===== config.mk =====
export PLATFORM = ihp-sg13g2
export DESIGN_NAME = eth_tx_scheduler
export DESIGN_NICKNAME = d
export VERILOG_FILES = /design/src/rtl/eth_tx_scheduler.sv
export SDC_FILE = /design/constraint.sdc
export NUM_CORES = 1
export LEC_CHECK = 0
export BUFFER_PORTS_ARGS = -buffer_cell sg13g2_buf_2
export CORE_UTILIZATION = 50
export DETAILED_ROUTE_END_ITERATION = 8
export PLACE_DENSITY = 0.77
export RECOVER_POWER = 100
export SKIP_LAST_GASP = 1
export SLEW_MARGIN = 25
export SYNTH_ARGS = -nofsm -noshare
export SYNTH_HDL_FRONTEND = slang
export SYNTH_SLANG_ARGS = --single-unit
export TNS_END_PERCENT = 1

===== constraint.sdc =====
create_clock -name clock -period 2.9 [get_ports clock]
set_clock_uncertainty 0.1 [all_clocks]
set_input_delay 0.29 -clock clock [delete_from_list [all_inputs] [get_ports clock]]
set_output_delay 0.29 -clock clock [all_outputs]
set_load 0.005 [all_outputs]

===== src/rtl/eth_tx_scheduler.sv =====
// ============================================================================
// Module   : eth_tx_scheduler
// Brief    : Two-requester round-robin Ethernet TX framer (preamble, SFD,
//            payload, optional pad, IFG). Padding enabled by ETH_TX_SCHED_PAD_EN.
// Revision : 1.0 - initial release
// ============================================================================
`default_nettype none

module eth_tx_scheduler #(
   parameter int PREAMBLE_BYTES = 7,
   parameter int IFG_BYTES      = 12,
   parameter int MIN_PAYLOAD    = 60,
   parameter int LEN_W          = 16
) (
   input  logic        clock,
   input  logic        reset_n,
   input  logic        req0_valid,
   input  logic [7:0]  req0_data,
   input  logic        req0_last,
   output logic        req0_ready,
   input  logic        req1_valid,
   input  logic [7:0]  req1_data,
   input  logic        req1_last,
   output logic        req1_ready,
   output logic [7:0]  tx_data,
   output logic        tx_valid,
   input  logic        tx_ready,
   output logic        tx_frame,
   output logic [1:0]  grant,
   output logic        busy,
   output logic [15:0] frame_cnt
);

   typedef enum logic [2:0] {
      S_IDLE     = 3'd0,
      S_PREAMBLE = 3'd1,
      S_SFD      = 3'd2,
      S_PAYLOAD  = 3'd3,
      S_PAD      = 3'd4,
      S_IFG      = 3'd5
   } state_t;

   localparam logic [7:0] c_pre_last = 8'(PREAMBLE_BYTES - 1);
   localparam logic [7:0] c_ifg_last = 8'(IFG_BYTES - 1);

   state_t      r_state, w_state_nxt;
   logic [1:0]  r_grant, w_grant_nxt;
   logic        r_last_grant, w_last_grant_nxt;   // 1 means ch1 was served last
   logic [7:0]  r_cnt, w_cnt_nxt;
   logic [15:0] r_frame_cnt, w_frame_cnt_nxt;

   logic        w_sel_valid;
   logic [7:0]  w_sel_data;
   logic        w_sel_last;

`ifdef ETH_TX_SCHED_PAD_EN
   localparam logic [LEN_W-1:0] c_min_len = LEN_W'(MIN_PAYLOAD);
   logic [LEN_W-1:0] r_len, w_len_nxt, w_len_inc;
   assign w_len_inc = (&r_len) ? r_len : r_len + 1'b1;
`endif

   assign w_sel_valid = r_grant[1] ? req1_valid : req0_valid;
   assign w_sel_data  = r_grant[1] ? req1_data  : req0_data;
   assign w_sel_last  = r_grant[1] ? req1_last  : req0_last;

   assign grant     = r_grant;
   assign busy      = (r_state != S_IDLE);
   assign frame_cnt = r_frame_cnt;

   always_ff @(posedge clock or negedge reset_n) begin
      if (!reset_n) begin
         r_state      <= S_IDLE;
         r_grant      <= 2'b00;
         r_last_grant <= 1'b1;
         r_cnt        <= 8'd0;
         r_frame_cnt  <= 16'd0;
`ifdef ETH_TX_SCHED_PAD_EN
         r_len        <= '0;
`endif
      end else begin
         r_state      <= w_state_nxt;
         r_grant      <= w_grant_nxt;
         r_last_grant <= w_last_grant_nxt;
         r_cnt        <= w_cnt_nxt;
         r_frame_cnt  <= w_frame_cnt_nxt;
`ifdef ETH_TX_SCHED_PAD_EN
         r_len        <= w_len_nxt;
`endif
      end
   end

   always_comb begin
      w_state_nxt      = r_state;
      w_grant_nxt      = r_grant;
      w_last_grant_nxt = r_last_grant;
      w_cnt_nxt        = r_cnt;
      w_frame_cnt_nxt  = r_frame_cnt;
`ifdef ETH_TX_SCHED_PAD_EN
      w_len_nxt        = r_len;
`endif
      tx_data    = 8'h00;
      tx_valid   = 1'b0;
      tx_frame   = 1'b0;
      req0_ready = 1'b0;
      req1_ready = 1'b0;

      case (r_state)
         S_IDLE: begin
            if (req0_valid || req1_valid) begin
               // On a tie, serve the channel that was not served last
               if (req0_valid && req1_valid)
                  w_grant_nxt = r_last_grant ? 2'b01 : 2'b10;
               else
                  w_grant_nxt = req0_valid ? 2'b01 : 2'b10;
               w_last_grant_nxt = w_grant_nxt[1];
               w_cnt_nxt        = 8'd0;
               w_state_nxt      = S_PREAMBLE;
            end
         end
         S_PREAMBLE: begin
            tx_data  = 8'h55;
            tx_valid = 1'b1;
            tx_frame = 1'b1;
            if (tx_ready) begin
               if (r_cnt == c_pre_last) begin
                  w_cnt_nxt   = 8'd0;
                  w_state_nxt = S_SFD;
               end else begin
                  w_cnt_nxt = r_cnt + 8'd1;
               end
            end
         end
         S_SFD: begin
            tx_data  = 8'hD5;
            tx_valid = 1'b1;
            tx_frame = 1'b1;
            if (tx_ready) begin
               w_state_nxt = S_PAYLOAD;
`ifdef ETH_TX_SCHED_PAD_EN
               w_len_nxt   = '0;
`endif
            end
         end
         S_PAYLOAD: begin
            tx_data    = w_sel_data;
            tx_valid   = w_sel_valid;
            tx_frame   = 1'b1;
            req0_ready = r_grant[0] & tx_ready;
            req1_ready = r_grant[1] & tx_ready;
            if (w_sel_valid && tx_ready) begin
`ifdef ETH_TX_SCHED_PAD_EN
               w_len_nxt = w_len_inc;
               if (w_sel_last) begin
                  w_cnt_nxt   = 8'd0;
                  w_state_nxt = (w_len_inc < c_min_len) ? S_PAD : S_IFG;
               end
`else
               if (w_sel_last) begin
                  w_cnt_nxt   = 8'd0;
                  w_state_nxt = S_IFG;
               end
`endif
            end
         end
`ifdef ETH_TX_SCHED_PAD_EN
         S_PAD: begin
            tx_valid = 1'b1;
            tx_frame = 1'b1;
            if (tx_ready) begin
               w_len_nxt = w_len_inc;
               if (w_len_inc == c_min_len)
                  w_state_nxt = S_IFG;
            end
         end
`endif
         S_IFG: begin
            tx_valid = 1'b1;
            if (tx_ready) begin
               if (r_cnt == c_ifg_last) begin
                  w_cnt_nxt       = 8'd0;
                  w_grant_nxt     = 2'b00;
                  w_frame_cnt_nxt = r_frame_cnt + 16'd1;
                  w_state_nxt     = S_IDLE;
               end else begin
                  w_cnt_nxt = r_cnt + 8'd1;
               end
            end
         end
         default: w_state_nxt = S_IDLE;
      endcase
   end

endmodule

`default_nettype wire


==> flow_summary.ini, run 1 <==
[placement]
port_buffers = 53
place_congestion = 0.532
dpl-instance-area_um2 = 3640
hpwl_um = 4920

[pwr]
p_leak_uw = 0.154
p_int_uw = 934
power_density_nw_per_um2 = 359
p_clk_share_pct = 16.1
p_switching_uw = 393
irDropWorstVdd_uv = 3300
switching_share_pct = 29.6
p_comb_share_pct = 32.6
p_seq_share_pct = 51.3

[logic_synthesis]
synth_seq_cells = 30
synthMostInstantiatedCell = dfrbpq_1
syn_inst = 204
synth.avg_cell_area_um2 = 15.5
synth_top_area_share_pct = 46.4
synth.distinct_cells = 30
synth_xor_area_share_pct = 7.33
synthMuxAreaShare_pct = 0.573
yosysSeqAreaShare_pct = 46.4
synth_commonest_cells = dfrbpq_1, o21ai_1, nand2_1
syn_nets = 227
synth_top_area_cell = dfrbpq_1
ys_warn_count = 1
syn-cell-area_um2 = 3170
synth_comb_area_leader = simple AND/OR/NAND/NOR gates
ys.flop_type = dfrbpq_1
synthTopCellsByArea = dfrbpq_1, o21ai_1, a21oi_1
synth_compound_area_share_pct = 12.7
yosys.area_share.simple_pct = 28.5

[layout]
drive_above_1_share_pct = 12.5
fin_area_um2 = 3700
nets = 295
area_growth_pct = 16.8
regArea_um2 = 1470
fill_cells = 359
final_util_pct = 61.8
antenna_cells = 0
multiInputGateArea_um2 = 1530

[run]
maxCapViolations = 0

[worst_setup_path]
ff2ff_setup_slack_ps = 1230
cp-startpoint = r_cnt[4]
arrival_ps = 1670
crit_fanout = 8
path_class = reg -> reg
endpoint_kind = flip-flop
reg2reg_depth = 6
cp-start-kind = flip-flop
cp_data_required_time_ps = 2890
endpoint = frame_cnt[7]
worstReg2RegStart = r_cnt[4]
rr_endpoint = frame_cnt[7]

[clocking]
cts_buffer_depth = 2
path_clk_slew_ps = 40
clock_latency_ps = 220
hold_buffers = 0
cts_inserted_buffers = 9
clock_sinks = 30
htree_levels = 3
cts_setup_buffers = 0
cts_resized = 0
cts_tree = built
root_buffer = buf_4

[global_routing]
grt_pass1_wl_um = 9840
track_usage_pct = 6.92
grt_max_degree = 9
grt_pass1_vias = 1671
overflow = 0
antenna_found_initial = 0

[detailed_routing]
routed_wl_um = 6160
avgRoutedWirePerCell_um = 22.6
ant_nets = 0
drt_pre_antenna_iters = 4
drtIter0Drc = 119
vias_per_cell = 5.79
drc = 0
vias = 1576

[floorplanning]
die_area_um2 = 13100
start_util_pct = 52.9
core_um2 = 5990
fp.dieH_um = 115
pin_count = 54
row_count = 20
fp.dieW_um = 115
tap_cells = 0

[timing]
layout_min_cycle_time_ps = 1670
fmax_mhz = 597
rsz0062_at_grt = no
slew_headroom_pct = 85.5
report.final.slew_viol_count = 0
worstMarginPinSlew_ps = 363
drv_fanout = 0
finalCritPeriodShare_pct = 57.7
setup_violations = 0
hold_viol = 0
tns_ps = 0

[min_path]
hold_path_class = in -> reg
hp-start = req1_valid
whs_path_depth = 3

[outcome]
status = complete, no violations
-- stage by stage --
stage	worst slack, ps	std cells	power (µW)	hold slack (ps)
6_report	1230	272	1330	167
3_5_place_dp	1350	261	1140	185
5_1_grt	1120	272	1420	158
2_1_floorplan	1590	204	974	164
3_3_place_gp	1410	261	1140	165
4_1_cts	1340	272	1360	151
-- worst max-delay path, cell delays in order, from the launching register on --
cell and delay (ps):
dfrbpq_1 220, nor4_1 310, and4_1 320, nand4_1 160, buf_1 180, nor3_1 140, xor2_1 130
-- registers in the layout, indices dropped and copies added (netlist names) --
signal        cells
r_last_grant      1
r_state           3
frame_cnt        16
r_cnt             8
grant             2
-- layout by cell type (no fill, tap or decap), types with 6 or more instances in the layout --
cell      netlist  layout
nor2_1         17      17
inv_1           9      11
buf_2           3      23
a21oi_1        17      17
nand2b_1        9       9
o21ai_1        21      21
nor3_1          8       9
buf_1           2      42
xor2_1          7       7
nand2_1        20      20
nand3_1         8       8
nand4_1         6       6
nor2b_1         7       7
dfrbpq_1       30      30
xnor2_1         9       9
buf_4           2       9
-- cell families (layout without fill, tap and decap cells) --
logic type / count (synthesis) / count (layout)
AO/OA/AOI/OAI: 43 / 43
AND/OR/NAND/NOR: 97 / 97
XOR/XNOR: 16 / 16
flip-flops: 30 / 30
buffers and inverters: 17 / 85
multiplexers: 1 / 1
-- layout make-up --
cell class / count / area share (%)
multi-input combinational: 157 / 41.2
clock buffer: 9 / 3.53
timing repair buffer: 65 / 13.9
clock inverter: 2 / 0.294
inverter: 9 / 1.32
sequential: 30 / 39.7
-- metal layers --
layer	up-vias	global-route usage [%]	wire, µm
Metal3	20	11.2	2570
Metal4	0	0.0737	81
Metal1	858	-	-
Metal5	-	0	0
Metal2	698	17.2	3510
-- power groups by stage --
| stage | Sequential (µW) | Clock (µW) | Combinational (µW) |
|---|---|---|---|
| CTS | 681 | 218 | 458 |
| global route | 688 | 233 | 496 |
| global placement | 687 | 0 | 449 |
| finish | 680 | 214 | 433 |
| detailed placement | 688 | 0 | 455 |
| floorplan | 671 | 0 | 302 |
-- worst min-delay path by stage --
stage                     to
6_report            grant[1]
3_5_place_dp   frame_cnt[13]
5_1_grt             grant[1]
4_1_cts         frame_cnt[6]
2_1_floorplan  frame_cnt[15]
3_3_place_gp   frame_cnt[15]
(Power assumes the default switching activity.)
==> inputs of run 2 (changes only) <==
--- a/config.mk
+++ b/config.mk
@@ -6,9 +6,10 @@
 export NUM_CORES = 1
 export LEC_CHECK = 0
 export BUFFER_PORTS_ARGS = -buffer_cell sg13g2_buf_2
-export CORE_UTILIZATION = 50
+export CORE_ASPECT_RATIO = 0.6
+export CORE_UTILIZATION = 48
 export DETAILED_ROUTE_END_ITERATION = 8
-export PLACE_DENSITY = 0.77
+export PLACE_DENSITY = 0.78
 export RECOVER_POWER = 100
 export SKIP_LAST_GASP = 1
 export SLEW_MARGIN = 25
==> constraint.sdc (replaced) <==
create_clock -name clock -period 1.35 [get_ports clock]
set_clock_uncertainty 0.1 [all_clocks]
set_input_delay 0.135 -clock clock [delete_from_list [all_inputs] [get_ports clock]]
set_output_delay 0.135 -clock clock [all_outputs]
set_load 0.005 [all_outputs]
==> run 2 against run 1 <==
Compared with the run above: die area increased by 4.3%; sequential share of layout area decreased by 2.6 points; worst hold slack got worse by 140 ps; worst setup slack got worse by 1200 ps.
==> flow_summary.ini, run 2 (synthesis gave the netlist of run 1 again) <==
[detailed_routing]
wl_metal2_um = 3750
ant_nets = 0
wl_metal4_um = 50
routed_wl_um = 6630
drc = 0
vias_per_cell = 5.69
vias = 1683
drtIter0Drc = 64
drt_pre_antenna_iters = 4
metal3_length_um = 2820
avgRoutedWirePerCell_um = 22.4

[layout]
finalNonFillerCells = 296
area_growth_pct = 24.9
nets = 319
fill_cells = 340
multiInputGateArea_um2 = 1580
final_cell_mix = buf_1, buf_2, dfrbpq_1
largest_reg_flops = 16
antenna_cells = 0
regArea_um2 = 1470
drive_above_1_share_pct = 19.3
layout_commonest_cell = buf_1

[worst_setup_path]
crit_slowest_cell = and4_1
endpoint = frame_cnt[12]
endpoint_kind = flip-flop
cpLargestDelayFamily = simple AND/OR/NAND/NOR gates
worstReg2RegStart = r_cnt[4]
path_cells = nor4_2 -> and4_1 -> nand4_1 -> buf_2 -> nor3_2 -> xor2_1
crit_fanout = 5
ff2ff_setup_slack_ps = 30
rr_endpoint = frame_cnt[12]
reg2reg_depth = 6
cp-startpoint = r_cnt[4]
arrival_ps = 1300
cp_slowest_stage_delay_ps = 220
cp_num_buf_inv = 1
crit_cells = 6
path_class = reg -> reg
cp-start-kind = flip-flop
cp_data_required_time_ps = 1340

[floorplanning]
fp.dieH_um = 97.9
pin_count = 54
row_count = 16
tap_cells = 0
core_um2 = 6300
die_area_um2 = 13700
start_util_pct = 50.3
fp.dieW_um = 140

[timing]
tns_ps = 0
hold_viol = 0
drv_fanout = 0
finalCritPeriodShare_pct = 97.5
setup_violations = 0
layout_min_cycle_time_ps = 1320
worstMarginPinSlew_ps = 218
fmax_mhz = 760
rsz0062_at_grt = yes
report.final.slew_viol_count = 0
slew_headroom_pct = 91.3

[global_routing]
antenna_found_initial = 0
grt_max_degree = 9
grt_pass1_vias = 1755
grt_pass1_wl_um = 10700
track_usage_pct = 6.91
overflow = 0

[pwr]
power_density_nw_per_um2 = 751
total_power_uw = 2970
irDropWorstVdd_uv = 7450
p_leak_uw = 0.165

[clocking]
cts_buffer_depth = 2
root_buffer = buf_4
clock_latency_ps = 210
cts_tree = built
htree_levels = 3
clock_sinks = 30
hold_buffers = 0
cts_inserted_buffers = 9
path_clk_slew_ps = 40

[placement]
dp.cells = 283
port_buffers = 53
place_congestion = 0.453
hpwl_um = 5410

[outcome]
status = complete, no violations

[min_path]
hold_path_class = in -> reg

[run]
maxCapViolations = 0
[run 2: cell count changes in the layout (fill, tap and decap cells not counted)]
cell,previous run,this run
buf_2,23,39
buf_1,42,50
nor4_1,2,0
nor3_2,0,4
nor4_2,0,2
nor2_2,1,2
nor3_1,9,5
nor2_1,17,16
[run 2: per-stage QoR]
step | utilization (%) | hold slack (ps) | cell area (µm²) | setup WS, ps
floorplan | - | 132 | 3170 | 41.7
global placement | 60.3 | 167 | 3800 | 89.3
detailed placement | 60.3 | 179 | 3800 | 19.1
CTS | 62.6 | 17.6 | 3940 | 2.87
global route | 62.8 | 14.8 | 3960 | -62.6
finish | 62.8 | 27.0 | 3960 | 33.6
[run 2: routing by layer]
metal | track usage [%] | up-vias | share of wire [%]
Metal5 | 0 | - | 0
Metal4 | 0 | 0 | 0.75
Metal3 | 11.3 | 12 | 43
Metal2 | 17.1 | 763 | 57
Metal1 | - | 908 | -
[run 2: worst min path at each step]
stage                              from            end  slack [ps]  cells past startpoint
after floorplan                 reset_n   frame_cnt[0]         130                      0
after global placement    frame_cnt[15]  frame_cnt[15]         170                      1
after detailed placement  frame_cnt[15]  frame_cnt[15]         180                      1
after CTS                    req1_valid       grant[1]          20                      3
after global routing         req1_valid       grant[1]          10                      3
final                        req1_valid       grant[1]          30                      3
[run 2: layout make-up]
cell class | instances | share of cell area [%]
Inverter | 9 | 1.24
Sequential cell | 30 | 37.1
Clock inverter | 2 | 0.275
Timing Repair Buffer | 89 | 18.1
Multi-Input combinational cell | 157 | 39.9
Clock buffer | 9 | 3.30
[run 2: power by group]
group	switching, µW	internal [µW]
Combinational	589	483
Clock	201	247
Sequential	82.6	1370
[run 2: worst register-to-register path: cells and delay by family, from the launching register on]
family	cells	stage delay, ps
and+or+nand+nor	4	660
DFF	1	190
buffers and inverters	1	150
xor gates and xnor gates	1	110
[run 2: repair_timing]
item,4_1_cts,5_1_grt
setup buffers,0,2
endpoints found under the setup margin,0,17
gates resized for setup,0,7
==> inputs of run 3 (changes only) <==
--- a/config.mk
+++ b/config.mk
@@ -7,9 +7,9 @@
 export LEC_CHECK = 0
 export BUFFER_PORTS_ARGS = -buffer_cell sg13g2_buf_2
 export CORE_ASPECT_RATIO = 0.6
-export CORE_UTILIZATION = 48
+export CORE_MARGIN = 20
+export CORE_UTILIZATION = 29
 export DETAILED_ROUTE_END_ITERATION = 8
-export PLACE_DENSITY = 0.78
 export RECOVER_POWER = 100
 export SKIP_LAST_GASP = 1
 export SLEW_MARGIN = 25
==> run 3 against run 2 <==
Compared with the run above: worst hold slack got worse by 15 ps; routed wire length increased by 1.6%; worst setup slack improved by 24 ps; global-route usage decreased by 2.3 points; cell count decreased by 1.0%; critical path type unchanged; largest power group unchanged; maximum frequency increased by 1.8%; register-to-register slack improved by 20 ps; design area decreased by 1.5%; combinational power about the same; die area increased by 54%; via count decreased by 2.8%; utilization decreased by 24 points.
==> flow_summary.ini, run 3 (synthesis gave the netlist of run 1 again) <==
[global_routing]
grt_max_degree = 9
antenna_found_initial = 0
track_usage_pct = 4.57
grt_pass1_vias = 1735
grt_pass1_wl_um = 10600
overflow = 0

[detailed_routing]
vias = 1636
vias_per_cell = 5.58
ant_nets = 0
drtIter0Drc = 58
drt_pre_antenna_iters = 4
routed_wl_um = 6730
drc = 0
avgRoutedWirePerCell_um = 23.0

[worst_setup_path]
cp-start-kind = flip-flop
cp_data_required_time_ps = 1350
arrival_ps = 1290
path_class = reg -> reg
endpoint_kind = flip-flop
crit_fanout = 3

[placement]
hpwl_um = 5610
place_congestion = 0.479
dp.cells = 282
port_buffers = 53

[floorplanning]
row_count = 20
fp.dieH_um = 121
die_area_um2 = 21200
core_um2 = 10200
fp.dieW_um = 175
start_util_pct = 31.2
tap_cells = 0
pin_count = 54

[clocking]
hold_buffers = 0
path_clk_slew_ps = 40
cts_inserted_buffers = 9
cts_buffer_depth = 2
root_buffer = buf_4
cts_tree = built
htree_levels = 3
clock_sinks = 30
clock_latency_ps = 220

[timing]
rsz0062_at_grt = yes
worstMarginPinSlew_ps = 234
finalCritPeriodShare_pct = 95.7
slew_headroom_pct = 90.7
fmax_mhz = 774
report.final.slew_viol_count = 0
layout_min_cycle_time_ps = 1290
setup_violations = 0
hold_viol = 0
drv_fanout = 0

[pwr]
irDropWorstVdd_uv = 7990
p_comb_share_pct = 35.8
p_seq_share_pct = 48.7
switching_share_pct = 29.8
p_leak_uw = 0.405
power_density_nw_per_um2 = 757
total_power_uw = 2950
p_switching_uw = 879
p_int_uw = 2070
p_clk_share_pct = 15.6

[layout]
final_cell_mix = buf_1, buf_2, dfrbpq_1
multiInputGateArea_um2 = 1540
finalNonFillerCells = 293
area_growth_pct = 23.1
antenna_cells = 0
fill_cells = 665
largest_reg_flops = 16
layout_commonest_cell = buf_1
nets = 316
drive_above_1_share_pct = 16.7
regArea_um2 = 1470

[min_path]
hold_path_class = in -> reg

[outcome]
status = complete, no violations

[run]
maxCapViolations = 0
run 3: changes by cell type in the layout (fill, tap and decap cells not counted), sizes merged:
cell | before | now
buf | 98 | 95
run 3: power by group through the flow:
stage | clock network (µW) | logic (µW) | registers (µW)
CTS | 467 | 1090 | 1440
finish | 459 | 1060 | 1440
floorplan | 0 | 650 | 1440
global placement | 0 | 1090 | 1450
detailed placement | 0 | 1090 | 1450
global route | 504 | 1210 | 1450
run 3: timing repair:
item / in CTS / in global routing
setup buffers: 0 / 0
setup endpoints to repair: 0 / 16
resized for setup: 0 / 3
run 3: final timing paths:
kind                                from  cells past startpoint  slack (ps)            end
setup / recovery                r_cnt[4]                      6          60     r_state[0]
hold / removal                req1_valid                      3          10       grant[1]
setup reg to reg                r_cnt[4]                      6          60     r_state[0]
hold reg to reg            frame_cnt[15]                      1         180  frame_cnt[15]
max in group asynchronous        reset_n                      2         780       r_cnt[1]
min in group asynchronous        reset_n                      1          70   frame_cnt[7]
run 3: cell type report:
| class | count | share of cell area, % |
|---|---|---|
| clock inverter | 2 | 0.279 |
| timing repair buffer | 86 | 17.8 |
| sequential | 30 | 37.7 |
| clock buffer | 9 | 3.35 |
| multi-input combinational | 157 | 39.6 |
| inverter | 9 | 1.26 |
run 3: through the flow:
step,setup TNS (ps),cell area (µm²),worst slack [ps],util [%],hold slack (ps)
after global placement,0,3800,82.2,37.4,166
after global routing,-178,3900,-36.7,38.4,8.79
after CTS,0,3940,4.97,38.8,5.79
final,0,3900,57.5,38.4,12.3
after detailed placement,0,3800,77.3,37.4,169
after floorplan,0,3170,41.7,-,132
run 3: layer usage:
metal / global-route usage (%) / wire [µm]
Metal2: 10.5 / 3500
Metal3: 8.07 / 3220
Metal4: 0 / 21
Metal5: 0 / 0
run 3: worst max-delay path, stage by stage (launching register included):
cell and delay (ps):
dfrbpq_1 190, nor4_2 150, buf_1 120, nand2_1 60
o21ai_1 180, and3_1 200, mux2_1 170
